## src/rtl/sequence_search_coordinator.sv

```systemverilog
// rtl/sequence_search_coordinator.sv - sweeps generator sequence lengths and tallies comparator hits
//
// Purpose: for each length from MIN_LENGTH up to a host limit, pulse the
// generator start, wait for its completion edge, let the multiplier/comparator
// pipeline drain, and count hits. Reports the first length with a hit, the
// saturating hit total and done/error/aborted status to the host.
//
// Ports:
//   clk, reset          clock, synchronous active-low reset
//   run, abort          host start pulse / abort request
//   stop_on_hit         end the sweep after the first length with a hit
//   length_limit        last length to sweep (sampled with run)
//   busy, done          sweep in progress / one-cycle end pulse
//   error, aborted      last run rejected / last sweep aborted
//   found, found_length first hit flag and its length
//   total_hits          saturating hit count over the sweep
//   gen_max_length      length presented to the generator
//   gen_start           generator start pulse
//   gen_complete        generator completion level
//   match_valid/hit     comparator result strobe and result
module sequence_search_coordinator #(
  parameter int SEQ_INDEX_BITS   = 5,
  parameter int MIN_LENGTH       = 1,
  parameter int MAX_LENGTH_LIMIT = 5,
  parameter int DRAIN_CYCLES     = 8,
  parameter int HIT_BITS         = 16
) (
  input  logic                      clk,
  input  logic                      reset,
  input  logic                      run,
  input  logic                      abort,
  input  logic                      stop_on_hit,
  input  logic [SEQ_INDEX_BITS-1:0] length_limit,
  output logic                      busy,
  output logic                      done,
  output logic                      error,
  output logic                      aborted,
  output logic                      found,
  output logic [SEQ_INDEX_BITS-1:0] found_length,
  output logic [HIT_BITS-1:0]       total_hits,
  output logic [SEQ_INDEX_BITS-1:0] gen_max_length,
  output logic                      gen_start,
  input  logic                      gen_complete,
  input  logic                      match_valid,
  input  logic                      match_hit
);

  localparam int DRAIN_BITS = $clog2(DRAIN_CYCLES + 1);

  typedef enum logic [2:0] {
    S_IDLE, S_LAUNCH, S_RUNNING, S_DRAIN, S_FINISH, S_ABORTING
  } state_t;

  state_t                    state_q, state_d;
  logic [SEQ_INDEX_BITS-1:0] cur_len_q, cur_len_d;
  logic [SEQ_INDEX_BITS-1:0] lim_q, lim_d;
  logic                      stop_q, stop_d;
  logic [HIT_BITS-1:0]       len_hits_q, len_hits_d;
  logic [HIT_BITS-1:0]       total_hits_q, total_hits_d;
  logic [DRAIN_BITS-1:0]     drain_q, drain_d;
  logic                      gc_prev_q;
  logic                      found_q, found_d;
  logic [SEQ_INDEX_BITS-1:0] found_len_q, found_len_d;
  logic                      error_q, error_d;
  logic                      aborted_q, aborted_d;
  logic                      done_q, done_d;

  logic gc_rise;
  logic count_en;
  logic found_now;
  logic limit_ok;

  // Only a fresh edge counts: a level left high from the previous length is ignored.
  assign gc_rise  = gen_complete & ~gc_prev_q;
  assign count_en = match_valid & match_hit &
                    ((state_q == S_RUNNING) || (state_q == S_DRAIN));
  assign limit_ok = (length_limit >= SEQ_INDEX_BITS'(MIN_LENGTH)) &&
                    (length_limit <= SEQ_INDEX_BITS'(MAX_LENGTH_LIMIT));

  always_comb begin
    state_d      = state_q;
    cur_len_d    = cur_len_q;
    lim_d        = lim_q;
    stop_d       = stop_q;
    len_hits_d   = len_hits_q;
    total_hits_d = total_hits_q;
    drain_d      = drain_q;
    found_d      = found_q;
    found_len_d  = found_len_q;
    error_d      = error_q;
    aborted_d    = aborted_q;
    done_d       = 1'b0;
    found_now    = 1'b0;

    // Counted before any evaluation in the same cycle.
    if (count_en) begin
      if (len_hits_q != '1)   len_hits_d   = len_hits_q + 1'b1;
      if (total_hits_q != '1) total_hits_d = total_hits_q + 1'b1;
    end

    unique case (state_q)
      S_IDLE: begin
        if (run) begin
          if (limit_ok) begin
            lim_d        = length_limit;
            stop_d       = stop_on_hit;
            found_d      = 1'b0;
            found_len_d  = '0;
            total_hits_d = '0;
            error_d      = 1'b0;
            aborted_d    = 1'b0;
            cur_len_d    = SEQ_INDEX_BITS'(MIN_LENGTH);
            state_d      = S_LAUNCH;
          end else begin
            error_d = 1'b1;
            done_d  = 1'b1;
          end
        end
      end
      S_LAUNCH: begin
        len_hits_d = '0;
        state_d    = abort ? S_ABORTING : S_RUNNING;
      end
      S_RUNNING: begin
        if (abort) begin
          state_d = S_ABORTING;
        end else if (gc_rise) begin
          drain_d = DRAIN_BITS'(DRAIN_CYCLES);
          state_d = S_DRAIN;
        end
      end
      S_DRAIN: begin
        if (abort) begin
          aborted_d = 1'b1;
          state_d   = S_FINISH;
        end else if (drain_q == '0) begin
          found_now = found_q | (len_hits_d != '0);
          if ((len_hits_d != '0) && !found_q) begin
            found_d     = 1'b1;
            found_len_d = cur_len_q;
          end
          if (stop_q && found_now) begin
            state_d = S_FINISH;
          end else if (cur_len_q == lim_q) begin
            state_d = S_FINISH;
          end else begin
            cur_len_d = cur_len_q + 1'b1;
            state_d   = S_LAUNCH;
          end
        end else begin
          drain_d = drain_q - 1'b1;
        end
      end
      S_ABORTING: begin
        // Hold off until the generator is back waiting before finishing.
        if (gc_rise) begin
          aborted_d = 1'b1;
          state_d   = S_FINISH;
        end
      end
      S_FINISH: begin
        done_d  = 1'b1;
        state_d = S_IDLE;
      end
      default: state_d = S_IDLE;
    endcase
  end

  always_ff @(posedge clk) begin
    if (!reset) begin
      state_q      <= S_IDLE;
      cur_len_q    <= '0;
      lim_q        <= '0;
      stop_q       <= 1'b0;
      len_hits_q   <= '0;
      total_hits_q <= '0;
      drain_q      <= '0;
      gc_prev_q    <= 1'b0;
      found_q      <= 1'b0;
      found_len_q  <= '0;
      error_q      <= 1'b0;
      aborted_q    <= 1'b0;
      done_q       <= 1'b0;
    end else begin
      state_q      <= state_d;
      cur_len_q    <= cur_len_d;
      lim_q        <= lim_d;
      stop_q       <= stop_d;
      len_hits_q   <= len_hits_d;
      total_hits_q <= total_hits_d;
      drain_q      <= drain_d;
      gc_prev_q    <= gen_complete;
      found_q      <= found_d;
      found_len_q  <= found_len_d;
      error_q      <= error_d;
      aborted_q    <= aborted_d;
      done_q       <= done_d;
    end
  end

  assign busy           = (state_q != S_IDLE);
  assign gen_start      = (state_q == S_LAUNCH);
  assign gen_max_length = cur_len_q;
  assign done           = done_q;
  assign error          = error_q;
  assign aborted        = aborted_q;
  assign found          = found_q;
  assign found_length   = found_len_q;
  assign total_hits     = total_hits_q;

endmodule

```

## config.mk

```make
export PLATFORM = ihp-sg13g2
export DESIGN_NAME = sequence_search_coordinator
export DESIGN_NICKNAME = d
export VERILOG_FILES = /design/src/rtl/sequence_search_coordinator.sv
export SDC_FILE = /design/constraint.sdc
export NUM_CORES = 1
export LEC_CHECK = 0
export BUFFER_PORTS_ARGS = -buffer_cell sg13g2_buf_2
export CORE_ASPECT_RATIO = 1.25
export CORE_MARGIN = 22
export CORE_UTILIZATION = 54
export CTS_CLUSTER_DIAMETER = 40
export CTS_CLUSTER_SIZE = 4
export DETAILED_ROUTE_END_ITERATION = 7
export PLACE_DENSITY = 0.77
export SYNTH_ARGS = -nofsm -noshare
export SYNTH_HDL_FRONTEND = slang
export SYNTH_SLANG_ARGS = --single-unit
```

## constraint.sdc

```tcl
create_clock -name clk -period 2.6 [get_ports clk]
set_clock_uncertainty 0.05 [all_clocks]
set_input_delay 0 -clock clk [delete_from_list [all_inputs] [get_ports clk]]
set_output_delay 0 -clock clk [all_outputs]
set_load 0.02 [all_outputs]
```

* Word level (Yosys, flattened, before mapping)
Cells that the tools add are included.
** Cells by class
- $add $sub $neg :: 4
- $lt $le $gt $ge :: 2
- Equality and inequality tests :: 22
- Multiplexer cells :: 48
- Bitwise operators :: 6
- Reduce and logical (&&, ||, !) cells :: 20
** Operators with widths (count)
- two-way mux 16 bit :: 7
- two-way mux 5 bit :: 11
- adder 16 x 1 -> 16 bit (second input constant) :: 2
- != test 16 bit (second input constant) :: 2
- two-way mux 3 bit :: 10
- != test 2 bit (second input constant) :: 10
- case mux 5 bit (2 select lines) :: 2
- two-way mux 4 bit :: 4
- nonzero test 16 bit :: 1
- case mux 3 bit (5 select lines) :: 1
- AND reduction 5 bit :: 3
- two-way mux 1 bit :: 9
- case mux 4 bit (2 select lines) :: 1
- AND reduction 7 bit :: 1
- equality test 3 x 2 -> 1 bit (second input constant) :: 2
- equality test 3 bit (second input constant) :: 2
- AND reduction 6 bit :: 1
- nonzero test 3 bit :: 2
- adder 5 x 1 -> 5 bit (second input constant) :: 1
- equality test 5 bit :: 1
- greater-or-equal comparator 5 x 1 -> 1 bit (second input constant) :: 1
- less-or-equal comparator 5 x 3 -> 1 bit (second input constant) :: 1
- logical NOT 4 bit :: 1
- != test 2 x 1 -> 1 bit (second input constant) :: 2
- 17 further kinds :: 24
** Word-level totals
- Flip-flop bits (word level) :: 60
- Bits of input ports :: 13
- Output and inout bits :: 32
- Word-level logic and storage cells :: 115

* Logic depth before layout (Yosys ltp)
- Word-level depth :: 11
- Gate-level depth with buffers :: 10
- Depth with buffers taken out :: 8

* Worst setup path after synthesis
Ideal clock, no wire load.
- Kind :: register to register
- Start :: register state_q[1]
- End :: register cur_len_q[1] (netlist: gen_max_length[1])
- Library setup time :: 122 ps
- Data arrival time :: 1738 ps
- Setup slack :: 690 ps
- Stages on the path, launching flop included :: 10
- Path buffers :: 1
- Period minus slack after synthesis :: 1910 ps
- Cells stage by stage :: dfrbpq_1 > buf_16 > nor2b_2 > nand4_1 > nor4_2 > mux2_2 > nand4_1 > o21ai_1 > and3_1 > mux2_1
** Between the ends
- Cells in the longest elaborated chain, start to end :: 9
** Ends and longest elaborated chain
- start: declaration :: line 54 : state_t state_q, state_d;
- start signal: assignment :: line 185 : state_q <= state_d;
- equality test 3 x 2 -> 1 bit (on tied branches) :: line 76, 101
- logical OR 1 bit :: line 76 : ((state_q == S_RUNNING) || (state_q == S_DRAIN));
- bitwise AND 1 bit :: line 75 : assign count_en = match_valid & match_hit &
- two-way mux 16 bit :: line 96 : if (count_en) begin
- nonzero test 16 bit :: line 137 : found_now = found_q | (len_hits_d != '0);
- bitwise OR 1 bit :: line 137
- logical AND 1 bit :: line 142 : if (stop_q && found_now) begin
- != test 2 bit (no source line)
- AND reduction 7 bit (no source line)
- end signal: assignment :: line 186 : cur_len_q <= cur_len_d;
- end: declaration :: line 55 : logic [SEQ_INDEX_BITS-1:0] cur_len_q, cur_len_d;
Several ways; a longest one is shown, not always the timed one.
A chain may end at the register's enable or synchronous reset.

* Worst setup path after layout
Ends and elaborated chain as after synthesis.

==> impl_metrics.csv <==
group,metric,value,unit
routing,vias_per_inst,5.671,
critical_path,critical_path_buf_inv_count,0,
routing,routed-via-count,2966,
critical_path,crit_fanout,7,
sta,tns,0,ns
critical_path,worst_path_largest_cell_delay,0.35,ns
pwr,total_leakage_power,258.8,nW
synth,netlist-cell-type-count,33,
global_route,grt_remaining_overflow,0,
synth,yosys_register_bits,60,
critical_path,critical_path.top_delay_family,"simple AND/OR/NAND/NOR gates",
pwr,irDropWorstVdd,2830,uV
clock_tree,tritoncts_clock_tree,"built",
clock_tree,cts.repair.resized,0,
run_status,violations,"max-fanout violations",
place,hpwl,8449,um
layout,fin_area,7450,sq um
routing,drt_drc_violations_left,0,
global_route,grt_max_degree,17,
critical_path,setup.worst_path.class,"reg2reg",
die,io_pins,45,
place,buffer_ports.inserted,44,
clock_tree,clock_transition_at_the_register_clock_pins_on_the_worst_setup_and_hold_paths_after_cts,0.03,ns
routing,detailroute.wirelength.metal4,521,um
critical_path,critical_path_required,2.76,ns
die,die_w,139.0,um
clock_tree,ctsRootBufferMaster,"sg13g2_buf_4",
sta,final.min_clock_period,2.232,ns
run,max-cap-violations,0,
layout,insertedDiodeCount,0,
synth,seq_area_frac_synth,48.25,%
global_route,all_layer_global_routing_usage,7.141,%
sta,final-max-slew-violation-count,0,
global_route,initial_antenna_violation_count,0,
routing,routedWlPerCell,21.23,um
clock_tree,cts_num_sinks,60,
synth,avgSynthCellArea,15.66,sq um
synth,syn_inst,389,
global_route,grt_pass1_wl,18120,um
routing,route.layer.metal2.wl,6192,um
place,placed_area,6889,sq um
worst_hold_path,worstHoldPathType,"in2reg",
sta,max_slew.worst_pin.slew,0.3817,ns
sta,final-setup-viol-count,0,
pwr,p_per_area,323.0,nW/um^2
sta,max_clock_freq,448.1,MHz
critical_path,start_kind,"flop",
routing,routed-wl-metal3,4390,um
die,num_tap_cells,0,
synth,ys_warn_count,1,
sta,rsz_0062_raised_after_global_routing,"no",
layout,final_core_utilization,67.23,%
critical_path,worst_setup_path_end_kind,"flop",
die,initial_utilization,54.99,%
layout,layout-area-overhead-vs-synth,22.28,%
sta,slew_headroom,84.78,%
routing,final_antenna_net_count,0,
place,gpl.final_weighted_congestion,0.5124,
critical_path,cp.arrival,2.39,ns
critical_path,cpMostUsedCell,"sg13g2_nand4_1",
sta,hold_violation_count_in_the_final_report,0,
run_status,outcome,"complete, but fails checks",
critical_path,worst-r2r-setup-slack,0.37,ns
die,row_count,31,
sta,drv_fanout,1,
clock_tree,postCtsSetupRepairBufs,0,
clock_tree,clk_latency,0.33,ns
sta,ratio_of_final_minimum_period_to_clock_period,85.83,%
die,placeableCoreArea,11080,sq um
global_route,grt_pass1_vias,3052,
clock_tree,cts_made_buffers,17,
synth,synthesis.area,6093,sq um
clock_tree,clock_tree.buffer_depth,2,
clock_tree,htree_levels,4,
routing,totalWireLength,11100,um
critical_path,worst_path_max_delay_cell,"sg13g2_o21ai_1",
layout,num-nets-final,534,
critical_path,worstPathCellList,"nor2b_2 -> nand4_1 -> nor4_2 -> mux2_2 -> nand4_1 -> o21ai_1 -> and3_1 -> mux2_1",
die,die_outline_area,22620,sq um
routing,detail_route.iter0.violations,161,
die,die_height,162.8,um
layout,fraction_of_layout_instances_using_a_drive_strength_above_1,12.62,%
routing,drt_pass1_iterations,4,
-- sequential cells by signal (all words and copies together), names as in the netlist, 3 cells and up --
name,count
found_length,5
lim_q,5
len_hits_q,16
total_hits,16
drain_q,4
state_q,3
gen_max_length,5
-- cell usage after synthesis, drive strengths merged --
master | number | area, sq um
nor2 | 36 | 261.3
a21o | 3 | 38.10
and3 | 1 | 12.70
a22oi | 9 | 97.64
nand4 | 16 | 174.2
a21oi | 43 | 390.1
nor2b | 5 | 48.99
a221oi | 3 | 43.55
nand2 | 49 | 355.6
mux2 | 8 | 147.0
inv | 21 | 114.3
and4 | 6 | 87.09
xor2 | 7 | 101.6
nand3b | 2 | 25.40
or3 | 1 | 12.70
dfrbpq | 60 | 2939
buf | 12 | 125.2
nand3 | 15 | 136.1
xnor2 | 18 | 261.3
tiehi | 1 | 7.258
or4 | 3 | 43.55
nand2b | 7 | 68.95
and2 | 19 | 172.4
nor3 | 15 | 143.3
nor4 | 6 | 76.20
or2 | 9 | 81.65
o21ai | 14 | 127.0
-- per-stage QoR --
stage	total power [W]	std cells	setup WS [ns]	hold WS [ns]
after floorplan	0.001605	448	0.6900	0.04128
after global placement	0.001673	493	0.5088	0.1167
after detailed placement	0.001678	493	0.3880	0.1195
after CTS	0.002424	523	0.3797	0.01538
after global routing	0.002508	523	0.1551	0.02393
final	0.002407	523	0.3684	0.03903
-- power breakdown --
part           switching (W)  total, W  internal [W]
Sequential         0.0000284   0.00133       0.00131
Combinational       0.000220  0.000344      0.000124
Clock               0.000261  0.000728      0.000467
-- layer usage --
metal	part of all wire [%]	track usage [%]	up-vias
Metal5	0	0	-
Metal4	4.7	0.2102	0
Metal3	40	10.20	67
Metal2	56	19.42	1300
Metal1	-	-	1599
-- path summary, 6_finish.rpt --
check / from / endpoint / cells after the start
hold / removal: match_valid / len_hits_q[2]$_SDFF_PP0_ / 5
setup reg to reg: state_q[1]$_SDFFE_PN0P_ / gen_max_length[1]$_SDFFE_PN0P_ / 8
hold reg to reg: lim_q[4]$_SDFFE_PN0P_ / lim_q[4]$_SDFFE_PN0P_ / 1
setup / recovery: state_q[1]$_SDFFE_PN0P_ / gen_max_length[1]$_SDFFE_PN0P_ / 8
-- cell type report --
| class | instances | area (sq um) |
|---|---|---|
| Inverter | 21 | 114.3 |
| Clock inverter | 4 | 21.77 |
| Sequential cell | 60 | 2939 |
| Tie cell | 60 | 435.5 |
| Clock buffer | 17 | 391.9 |
| Timing Repair Buffer | 66 | 640.5 |
| Fill cell | 583 | 3631 |
| Multi-Input combinational cell | 295 | 2907 |
-- worst min-delay path, delay by kind of cell --
family          cells  cell delay (ns)
xor+xnor            1             0.08
buf+inv             1             0.06
compound gates      1             0.06
simple gates        2             0.18
-- cell families (layout without fill, tap and decap cells) --
logic type	Yosys count	in the layout	synth area share, %
AND/OR/NAND/NOR	190	190	27.91
multiplexers	8	8	2.412
XOR/XNOR	25	25	5.956
flip-flops	60	60	48.25
other	1	60	0.1191
buffers and inverters	33	108	3.931
AO/OA/AOI/OAI	72	72	11.43
-- cells in the final DEF (no fill, tap or decap), types with 9 or more instances in the layout --
| cell type | count |
|---|---|
| sg13g2_a21oi_1 | 43 |
| sg13g2_a22oi_1 | 9 |
| sg13g2_and2_1 | 19 |
| sg13g2_buf_1 | 13 |
| sg13g2_buf_2 | 44 |
| sg13g2_buf_8 | 16 |
| sg13g2_dfrbpq_1 | 60 |
| sg13g2_dlygate4sd3_1 | 9 |
| sg13g2_inv_1 | 25 |
| sg13g2_nand2_1 | 49 |
| sg13g2_nand3_1 | 15 |
| sg13g2_nand4_1 | 16 |
| sg13g2_nor2_1 | 36 |
| sg13g2_nor3_1 | 14 |
| sg13g2_o21ai_1 | 14 |
| sg13g2_or2_1 | 9 |
| sg13g2_tiehi | 60 |
| sg13g2_xnor2_1 | 18 |
-- what timing repair did --
action	in CTS	in global routing
hold buffers	9	0
hold endpoints to repair	25	0
endpoints found under the setup margin	0	0
Note: power is estimated with default switching activity, not from simulation.
